$ cat src/rtl/mmio_intr_ctrl.sv
`default_nettype none
// ============================================================================
//  Module   : mmio_intr_ctrl
//  Purpose  : Memory-mapped interrupt controller. NUM_SRC maskable sources,
//             fixed priority (source 0 highest), per-source edge/level mode,
//             software-raised interrupts, single-level (non-nesting) service
//             with acknowledge from the CPU and end-of-interrupt by register
//             write.
//  Ports    : clk      - system clock, rising edge
//             resetn   - asynchronous active-low reset
//             src      - raw request lines (asynchronous to clk)
//             addr     - MEM-stage byte address
//             datain   - MEM-stage store data
//             we       - MEM-stage store strobe
//             dataout  - register read data, combinational from addr
//             intr     - interrupt request to the CPU
//             inta     - single-cycle acknowledge from the CPU
//             irq_id   - in-service source ID
//  Register map (addr[4:0]):
//             0x00 PEND  (W1C, edge bits only)   0x04 EN
//             0x08 MODE  (1 = edge)              0x0C VEC {in_service,0,id}
//             0x10 EOI   (write clears service)  0x14 SWINT (edge bits only)
//  Revision : 1.0 - initial release
// ============================================================================
module mmio_intr_ctrl #(
   parameter int          NUM_SRC = 8,
   parameter logic [15:0] BASE_HI = 16'hBF80
) (
   input  logic               clk,
   input  logic               resetn,
   input  logic [NUM_SRC-1:0] src,
   input  logic [31:0]        addr,
   input  logic [31:0]        datain,
   input  logic               we,
   output logic [31:0]        dataout,
   output logic               intr,
   input  logic               inta,
   output logic [4:0]         irq_id
);

   // Register selects, addr[4:2]
   localparam logic [2:0] c_sel_pend  = 3'd0;
   localparam logic [2:0] c_sel_en    = 3'd1;
   localparam logic [2:0] c_sel_mode  = 3'd2;
   localparam logic [2:0] c_sel_vec   = 3'd3;
   localparam logic [2:0] c_sel_eoi   = 3'd4;
   localparam logic [2:0] c_sel_swint = 3'd5;

   localparam logic [NUM_SRC-1:0] c_one = NUM_SRC'(1);

   logic [NUM_SRC-1:0] r_sync1;
   logic [NUM_SRC-1:0] r_sync2;
   logic [NUM_SRC-1:0] r_prev;
   logic [NUM_SRC-1:0] r_pend_edge;
   logic [NUM_SRC-1:0] r_en;
   logic [NUM_SRC-1:0] r_mode;
   logic               r_in_service;
   logic [4:0]         r_irq_id;

   logic               w_hit;
   logic [2:0]         w_sel;
   logic               w_wr_pend;
   logic               w_wr_en;
   logic               w_wr_mode;
   logic               w_wr_eoi;
   logic               w_wr_swint;
   logic [NUM_SRC-1:0] w_wdata;
   logic [NUM_SRC-1:0] w_pend;
   logic [NUM_SRC-1:0] w_req;
   logic [NUM_SRC-1:0] w_win_oh;
   logic [4:0]         w_win_id;
   logic               w_busy;
   logic               w_ack;
   logic [NUM_SRC-1:0] w_set;
   logic [NUM_SRC-1:0] w_clr;
   logic [31:0]        w_pend_rd;
   logic [31:0]        w_en_rd;
   logic [31:0]        w_mode_rd;
   logic               w_unused_bits;

   // ------------------------------------------------------------------
   // Address decode. addr[15:5] and addr[1:0] do not take part.
   // ------------------------------------------------------------------
   assign w_hit      = (addr[31:16] == BASE_HI);
   assign w_sel      = addr[4:2];
   assign w_wdata    = datain[NUM_SRC-1:0];
   assign w_wr_pend  = we & w_hit & (w_sel == c_sel_pend);
   assign w_wr_en    = we & w_hit & (w_sel == c_sel_en);
   assign w_wr_mode  = we & w_hit & (w_sel == c_sel_mode);
   assign w_wr_eoi   = we & w_hit & (w_sel == c_sel_eoi);
   assign w_wr_swint = we & w_hit & (w_sel == c_sel_swint);

   assign w_unused_bits = ^{addr[15:5], addr[1:0], datain[31:NUM_SRC]};

   // ------------------------------------------------------------------
   // Pending view: edge bits come from the stored register, level bits
   // track the synchronised line directly. Because the stored register is
   // forced to zero while a bit is in level mode, switching edge->level
   // discards the stored bit and the level shows up straight away.
   // ------------------------------------------------------------------
   assign w_pend = (r_pend_edge & r_mode) | (r_sync2 & ~r_mode);
   assign w_req  = w_pend & r_en;

   // Lowest set bit wins.
   assign w_win_oh = w_req & (~w_req + c_one);

   always_comb begin
      w_win_id = 5'd0;
      for (int i = NUM_SRC - 1; i >= 0; i--) begin
         if (w_req[i]) begin
            w_win_id = 5'(i);
         end
      end
   end

   // An EOI written in the same cycle as inta is applied first, so the
   // acknowledge sees the controller as idle.
   assign w_busy = r_in_service & ~w_wr_eoi;
   assign w_ack  = inta & (|w_req) & ~w_busy;

   assign intr   = (|w_req) & ~r_in_service;
   assign irq_id = r_irq_id;

   // Sets (hardware edge, SWINT) override clears (W1C, acknowledge).
   assign w_set = (r_sync2 & ~r_prev & r_mode)
                | ((w_wr_swint ? w_wdata : '0) & r_mode);
   assign w_clr = (w_wr_pend ? w_wdata : '0)
                | (w_ack ? w_win_oh : '0);

   // ------------------------------------------------------------------
   // Source synchroniser and edge-detect history
   // ------------------------------------------------------------------
   always_ff @(posedge clk or negedge resetn) begin
      if (!resetn) begin
         r_sync1 <= '0;
         r_sync2 <= '0;
         r_prev  <= '0;
      end else begin
         r_sync1 <= src;
         r_sync2 <= r_sync1;
         r_prev  <= r_sync2;
      end
   end

   // ------------------------------------------------------------------
   // Control registers and service state
   // ------------------------------------------------------------------
   always_ff @(posedge clk or negedge resetn) begin
      if (!resetn) begin
         r_pend_edge  <= '0;
         r_en         <= '0;
         r_mode       <= '0;
         r_in_service <= 1'b0;
         r_irq_id     <= 5'd0;
      end else begin
         r_pend_edge <= ((r_pend_edge & ~w_clr) | w_set) & r_mode;
         if (w_wr_en) begin
            r_en <= w_wdata;
         end
         if (w_wr_mode) begin
            r_mode <= w_wdata;
         end
         if (w_ack) begin
            r_in_service <= 1'b1;
            r_irq_id     <= w_win_id;
         end else if (w_wr_eoi) begin
            r_in_service <= 1'b0;
         end
      end
   end

   // ------------------------------------------------------------------
   // Read mux. Bits at NUM_SRC and above read as zero.
   // ------------------------------------------------------------------
   assign w_pend_rd = {{(32-NUM_SRC){1'b0}}, w_pend};
   assign w_en_rd   = {{(32-NUM_SRC){1'b0}}, r_en};
   assign w_mode_rd = {{(32-NUM_SRC){1'b0}}, r_mode};

   always_comb begin
      dataout = 32'd0;
      if (w_hit) begin
         case (w_sel)
            c_sel_pend: dataout = w_pend_rd;
            c_sel_en:   dataout = w_en_rd;
            c_sel_mode: dataout = w_mode_rd;
            c_sel_vec:  dataout = {r_in_service, 26'd0, r_irq_id};
            default:    dataout = 32'd0;
         endcase
      end
   end

endmodule
`default_nettype wire

$ cat config.mk
export PLATFORM = ihp-sg13g2
export DESIGN_NAME = mmio_intr_ctrl
export DESIGN_NICKNAME = d
export VERILOG_FILES = /design/src/rtl/mmio_intr_ctrl.sv
export SDC_FILE = /design/constraint.sdc
export NUM_CORES = 1
export LEC_CHECK = 0
export BUFFER_PORTS_ARGS = -buffer_cell sg13g2_buf_4
export CORE_ASPECT_RATIO = 1.25
export CORE_MARGIN = 35
export CORE_UTILIZATION = 45
export CTS_CLUSTER_DIAMETER = 80
export CTS_CLUSTER_SIZE = 4
export DETAILED_ROUTE_END_ITERATION = 10
export PLACE_DENSITY = 0.83
export SETUP_SLACK_MARGIN = 0.3
export SLEW_MARGIN = 20
export SYNTH_ARGS = -nofsm -noshare
export SYNTH_HDL_FRONTEND = slang
export SYNTH_SLANG_ARGS = --single-unit
$ cat constraint.sdc
create_clock -name clk -period 2.9 [get_ports clk]
set_clock_uncertainty 0.2 [all_clocks]
set_input_delay 0.29 -clock clk [delete_from_list [all_inputs] [get_ports clk]]
set_output_delay 0.29 -clock clk [all_outputs]
set_load 0.01 [all_outputs]
==> flow_summary.json, run 1 <==
{
  "multiInputGateArea_um2": 2060,
  "die_area_um2": 30600,
  "startpoint_type": "input pin",
  "p_leak_nw": 319,
  "metal2Wirelength_um": 5930,
  "row_count": 30,
  "hold_buffers": 13,
  "dpl.cell_count": 341,
  "fin_crit_sh_pct": 65.1,
  "overflow": 0,
  "grt_max_degree": 9,
  "finalWorstSetupSlack_ns": 1.01,
  "drive_gt1_share_pct": 18.5,
  "antenna_cells": 0,
  "antenna_found_initial": 0,
  "grt_pass1_wl_um": 16800,
  "nets": 441,
  "place_congestion": 0.562,
  "p_sw_share_pct": 17.4,
  "synth_cell_types": 31,
  "slew_headroom_pct": 85.3,
  "worst-path-max-fanout": 6,
  "die_h_um": 187,
  "insertion_delay_ns": 0.24,
  "power.density_nw_per_um2": 237,
  "min_path_cells": 0,
  "critPathCaptureType": "output port",
  "ys_warn_count": 1,
  "route.vias.total": 2266,
  "synth.top_cell.area_share_pct": 51.7,
  "status": "complete, but fails checks",
  "synth-seq-cells": 52,
  "rsz0062_at_grt": "false",
  "drv_slew": 0,
  "grt_pass1_vias": 2321,
  "wire_per_inst_um": 30.8,
  "io_pins": 114,
  "grt.total_usage_pct": 5.05,
  "hold_violations": 2,
  "p_int_w": 0.00118,
  "synth_area_per_cell_um2": 17.3,
  "fmax_mhz": 530,
  "netlist_area_um2": 4930,
  "cts_tree": "built",
  "cts_max_level": 3,
  "wl_metal4_um": 216,
  "synth_area_leaders": "dfrbpq_1 52%, mux2_1 7.4%, o21ai_1 5.7%",
  "drcViolationCount": 0,
  "required_ns": 2.41,
  "fin_cells": 367,
  "root_buffer": "buf_4",
  "seq_power_share_pct": 69.9,
  "die_width_um": 164,
  "clk_pin_slew_ns": 0.05,
  "nWellTaps": 0,
  "cts_buffer_depth": 2,
  "ys_seq_area_share_pct": 51.7,
  "ff_latch_area_um2": 2550,
  "cts.sinks": 52,
  "area_delta_synth_final_pct": 22.8,
  "portBuffers": 51,
  "cts.repair.resized": 0,
  "core_um2": 10600,
  "final.fill_count": 561,
  "cts_setup_buffers": 0,
  "start_util_pct": 46.6,
  "hp-class": "reg -> reg",
  "viasPerCell": 6.17,
  "drtAntennaViolNets": 0,
  "worstPathArrival_ns": 1.40,
  "setup-tns-final_ns": 0,
  "worstRegToRegCells": 6,
  "routed_wl_um": 11300,
  "violations": "negative hold slack",
  "power.switching_w": 0.000249,
  "synthCells": 284,
  "peakVddDrop_uv": 2020,
  "drt_first_iter_violations": 116,
  "cts_made_buffers": 9,
  "comb_power_share_pct": 11.2,
  "yosysTopAreaCell": "dfrbpq_1",
  "place_ws_ns": 0.923,
  "drv_cap": 0,
  "hold_ws_ns": -0.00206,
  "firstDrtPassIters": 4,
  "critical_path_class": "in -> out",
  "timing.final.crit_period_ns": 1.89,
  "worstMarginPinSlew_ns": 0.368,
  "drv_fanout": 0,
  "power_frac_clock_pct": 19.0,
  "dp_hpwl_um": 9120,
  "setup_viol_count_final": 0,
  "metal3_length_um": 5140
}
[metal layers]
layer / track usage [%] / part of all wire, %
Metal2: 12.7 / 52
Metal3: 8.00 / 46
Metal4: 0 / 1.9
Metal5: 0 / 0.027
[synth_stat cells, drive strengths merged]
master / n
nor4: 7
inv: 9
nor3: 2
or2: 2
a21oi: 3
a21o: 12
nor2b: 9
nand3: 9
o21ai: 31
and4: 6
and3: 3
nand3b: 1
buf: 33
dfrbpq: 52
nand4: 9
nor2: 14
a22oi: 10
a221oi: 6
mux2: 20
and2: 4
nand2: 24
nand2b: 17
tielo: 1
[cell type report]
class	count	area share, %
clock buffer	9	2.16
clock inverter	4	0.360
inverter	9	0.810
multi-input combinational	189	34.0
sequential	52	42.1
tie	25	3.00
timing repair buffer	79	17.6
[sequential cells by signal, summed over array words and instances (netlist names)]
signal,count
r_en,8
r_mode,8
irq_id,3
r_sync2,8
r_pend_edge,8
r_prev,8
r_sync1,8
r_in_service,1
[critical path, stage by stage]
cell and delay, ns:
buf_4 0.07, nand4_1 0.12, nor4_1 0.22, nand3_1 0.26, buf_1 0.20, nor2_1 0.11, buf_4 0.12
[cells by family (layout without fill, tap and decap cells)]
family	after synthesis	in the layout	share of synthesized area [%]
muxes	20	20	7.37
DFF	52	52	51.7
other	1	25	0.147
AOI/OAI and AO/OA	62	62	13.3
and+or+nand+nor	107	107	21.0
buffers and inverters	42	101	6.41
[per-stage QoR]
step / cell area (µm²) / power, W / utilization (%)
finish: 6050 / 0.00143 / 57.3
global route: 6050 / 0.00148 / 57.3
CTS: 6050 / 0.00144 / 57.3
detailed placement: 5680 / 0.00116 / 53.8
global placement: 5680 / 0.00115 / 53.8
floorplan: 5100 / 0.00108 / -
[placed cells by master (no fill, tap or decap), drive strengths merged]
master	count
buf	75
dfrbpq	52
o21ai	31
tielo	25
nand2	24
mux2	20
nand2b	17
nor2	14
inv	13
dlygate4sd3	13
a21o	12
a22oi	10
nor2b	9
nand4	9
nand3	9
nor4	7
and4	6
a221oi	6
and2	4
a21oi	3
and3	3
or2	2
nor3	2
nand3b	1
[path summary, 6_finish.rpt]
check	slack [ns]	end	from
worst max-delay path	1.01	dataout[7]	addr[26]
worst min-delay path	-0.002	r_sync2[2]$_DFF_PN0_	r_sync1[2]$_DFF_PN0_
worst max register to register	1.21	r_pend_edge[0]$_DFF_PN0_	r_mode[1]$_DFFE_PN0P_
worst min register to register	-0.002	r_sync2[2]$_DFF_PN0_	r_sync1[2]$_DFF_PN0_
max in group asynchronous	1.88	r_en[4]$_DFFE_PN0P_	resetn
min in group asynchronous	0.05	r_sync1[4]$_DFF_PN0_	resetn
[power by group through the flow]
| stage | Sequential, W | Clock (W) | Combinational [W] |
|---|---|---|---|
| 3_5_place_dp | 0.00101 | 0 | 0.000147 |
| 5_1_grt | 0.00100 | 0.000301 | 0.000175 |
| 4_1_cts | 0.00100 | 0.000278 | 0.000158 |
| 6_report | 0.00100 | 0.000272 | 0.000160 |
| 2_1_floorplan | 0.00101 | 0 | 0.0000707 |
| 3_3_place_gp | 0.00101 | 0 | 0.000142 |
No activity file was read; power rests on OpenSTA's default activity.
==> run 2: changes to the inputs <==
--- a/config.mk
+++ b/config.mk
@@ -12,7 +12,7 @@
 export CTS_CLUSTER_DIAMETER = 80
 export CTS_CLUSTER_SIZE = 4
 export DETAILED_ROUTE_END_ITERATION = 10
-export PLACE_DENSITY = 0.83
+export PLACE_DENSITY = 0.86
 export SETUP_SLACK_MARGIN = 0.3
 export SLEW_MARGIN = 20
 export SYNTH_ARGS = -nofsm -noshare
==> constraint.sdc (replaced) <==
create_clock -name clk -period 1.65 [get_ports clk]
set_clock_uncertainty 0.2 [all_clocks]
set_input_delay 0.165 -clock clk [delete_from_list [all_inputs] [get_ports clk]]
set_output_delay 0.165 -clock clk [all_outputs]
set_load 0.01 [all_outputs]
==> run 2 against run 1 <==
  * The run now ends clean
  * Flip-flop and latch count unchanged
  * First-iteration DRC count increased by 67%
  * Cell count increased by 14%
  * Worst hold slack improved by 0.0030 ns
  * Non-clock buffer count increased by 53
  * Critical path depth decreased by 2
  * Sequential share of layout area decreased by 4.4 points
  * Total power increased by 81%
  * Count of clock-buffer cells in the layout unchanged
  * Routed wire length increased by 10%
  * Cell area increased by 12%
  * Global-route usage increased by 0.35 points
  * Largest cell class unchanged
==> flow_summary.json, run 2 (synthesized netlist as in run 1, its figures left out) <==
{
  "status": "finished clean",
  "area_delta_synth_final_pct": 37.8,
  "drt_first_iter_violations": 194,
  "grt_max_degree": 9,
  "finalWorstSetupSlack_ns": 0.111,
  "timing.final.crit_period_ns": 1.54,
  "drv_fanout": 0,
  "cts_max_level": 3,
  "clk_pin_slew_ns": 0.05,
  "hp-class": "reg -> reg",
  "slew_headroom_pct": 92.6,
  "drv_cap": 0,
  "firstDrtPassIters": 4,
  "path_cells": "mux2_1, a22oi_1, nand4_1, nor2b_2, buf_8",
  "metal2Wirelength_um": 6380,
  "grt_util_metal3_pct": 8.24,
  "nets": 494,
  "place_ws_ns": -0.0169,
  "p_sw_share_pct": 17.6,
  "p_int_w": 0.00213,
  "use_metal4_pct": 0.460,
  "metal3_length_um": 5350,
  "wl_metal4_um": 696,
  "cts.sinks": 52,
  "setup-tns-final_ns": 0,
  "worst-path-max-fanout": 4,
  "critical_path_class": "reg -> out",
  "nWellTaps": 0,
  "routed_wl_um": 12500,
  "cpMaxStageDelayCell": "dfrbpq_2",
  "comb_power_share_pct": 13.5,
  "power.density_nw_per_um2": 381,
  "cts_tree": "built",
  "final.fill_count": 509,
  "hold_ws_ns": 0.000962,
  "drcViolationCount": 0,
  "use_metal2_pct": 13.5,
  "antenna_cells": 0,
  "cts_buffer_depth": 2,
  "layout_commonest_cell": "buf_4",
  "insertion_delay_ns": 0.24,
  "cts_made_buffers": 9,
  "hp-start": "r_sync1[5]$_DFF_PN0_",
  "dp_hpwl_um": 9470,
  "root_buffer": "buf_4",
  "die_h_um": 187,
  "min_to": "r_sync2[5]$_DFF_PN0_",
  "grt.busiest_layer": "Metal2",
  "grt_pass1_wl_um": 18100,
  "final_cell_mix": "52 x buf_4, 48 x buf_1, 44 x dfrbpq_1",
  "antenna_found_initial": 0,
  "die_area_um2": 30600,
  "grt.total_usage_pct": 5.39,
  "wire_per_inst_um": 29.7,
  "setup_viol_count_final": 0,
  "slowest_delay_ns": 0.21,
  "drv_slew": 0,
  "regToRegSetupSlack_ns": 0.15,
  "r2r-end": "r_pend_edge[4]$_DFF_PN0_",
  "drtAntennaViolNets": 0,
  "fin_crit_sh_pct": 93.3,
  "power_w": 0.00259,
  "core_um2": 10600,
  "hold_violations": 0,
  "route.vias.total": 2574,
  "r2r-start": "r_mode[1]$_DFFE_PN0P_",
  "peakVddDrop_uv": 5360,
  "row_count": 30,
  "required_ns": 1.28,
  "portBuffers": 51,
  "place_congestion": 0.568,
  "seq_power_share_pct": 68.2,
  "die_width_um": 164,
  "rsz0062_at_grt": "true",
  "grt_pass1_vias": 2522,
  "min_path_cells": 0,
  "io_pins": 114,
  "critPathCaptureType": "output port",
  "overflow": 0,
  "power_frac_clock_pct": 18.3,
  "drive_gt1_share_pct": 26.4,
  "worstMarginPinSlew_ns": 0.185,
  "power.switching_w": 0.000455,
  "viasPerCell": 6.13,
  "worstRegToRegCells": 9,
  "p_leak_nw": 292,
  "start_util_pct": 46.6,
  "fmax_mhz": 650,
  "startpoint_type": "flip-flop",
  "worstPathArrival_ns": 1.17
}
==> run 2: layout make-up <==
class / instances / area (µm²) / area share (%)
Sequential cell: 52 / 2560 / 37.7
Multi-Input combinational cell: 189 / 2150 / 31.7
Timing Repair Buffer: 132 / 1690 / 24.9
Tie cell: 25 / 181 / 2.67
Clock buffer: 9 / 131 / 1.92
Inverter: 9 / 50.8 / 0.748
Clock inverter: 4 / 21.8 / 0.321
==> run 2: worst max-delay path, delay by kind of cell, from the launching register on <==
family / cells / cell delay (ns)
AO/OA/AOI/OAI: 1 / 0.15
buffers and inverters: 1 / 0.08
flip-flops: 1 / 0.21
multiplexers: 1 / 0.18
AND/OR/NAND/NOR: 2 / 0.32
==> run 2: repair_timing <==
item	in CTS	in global routing
setup buffers	16	12
pin swaps	15	16
hold endpoints to repair	38	0
resized for setup	14	33
hold buffers	19	0
setup endpoints to repair	29	30
cloned	0	0
==> run 2: how the worst max path moves through the flow <==
stage                     startpoint                        to  slack [ns]  cells after the start
6_report       r_mode[7]$_DFFE_PN0P_                      intr        0.11                      5
5_1_grt        r_mode[7]$_DFFE_PN0P_                      intr        0.04                      5
4_1_cts        r_mode[2]$_DFFE_PN0P_                      intr        0.14                      5
3_5_place_dp                addr[25]     r_mode[1]$_DFFE_PN0P_       -0.02                      8
3_3_place_gp                addr[25]     r_mode[1]$_DFFE_PN0P_        0.01                      8
2_1_floorplan               addr[25]  r_pend_edge[6]$_DFF_PN0_        0.29                      7
==> run 2: power groups by stage <==
stage                     combinational (W)  sequential [W]  clock, W
after global placement             0.000254         0.00178         0
after global routing               0.000380         0.00177  0.000529
final                              0.000350         0.00176  0.000474
after detailed placement           0.000260         0.00178         0
after CTS                          0.000318         0.00176  0.000495
after floorplan                    0.000125         0.00178         0
==> run 2: routing by layer <==
metal	vias to the layer above	share of wire [%]
Metal4	4	5.6
Metal3	116	43
Metal2	1173	51
Metal5	-	0.25
Metal1	1281	-
==> run 2: per-stage QoR <==
| step | area (µm²) | cells | utilization [%] |
|---|---|---|---|
| 3_3_place_gp | 5860 | 360 | 55.5 |
| 2_1_floorplan | 5140 | 308 | - |
| 6_report | 6790 | 420 | 64.3 |
| 5_1_grt | 6790 | 420 | 64.3 |
| 3_5_place_dp | 5860 | 360 | 55.5 |
| 4_1_cts | 6510 | 408 | 61.6 |
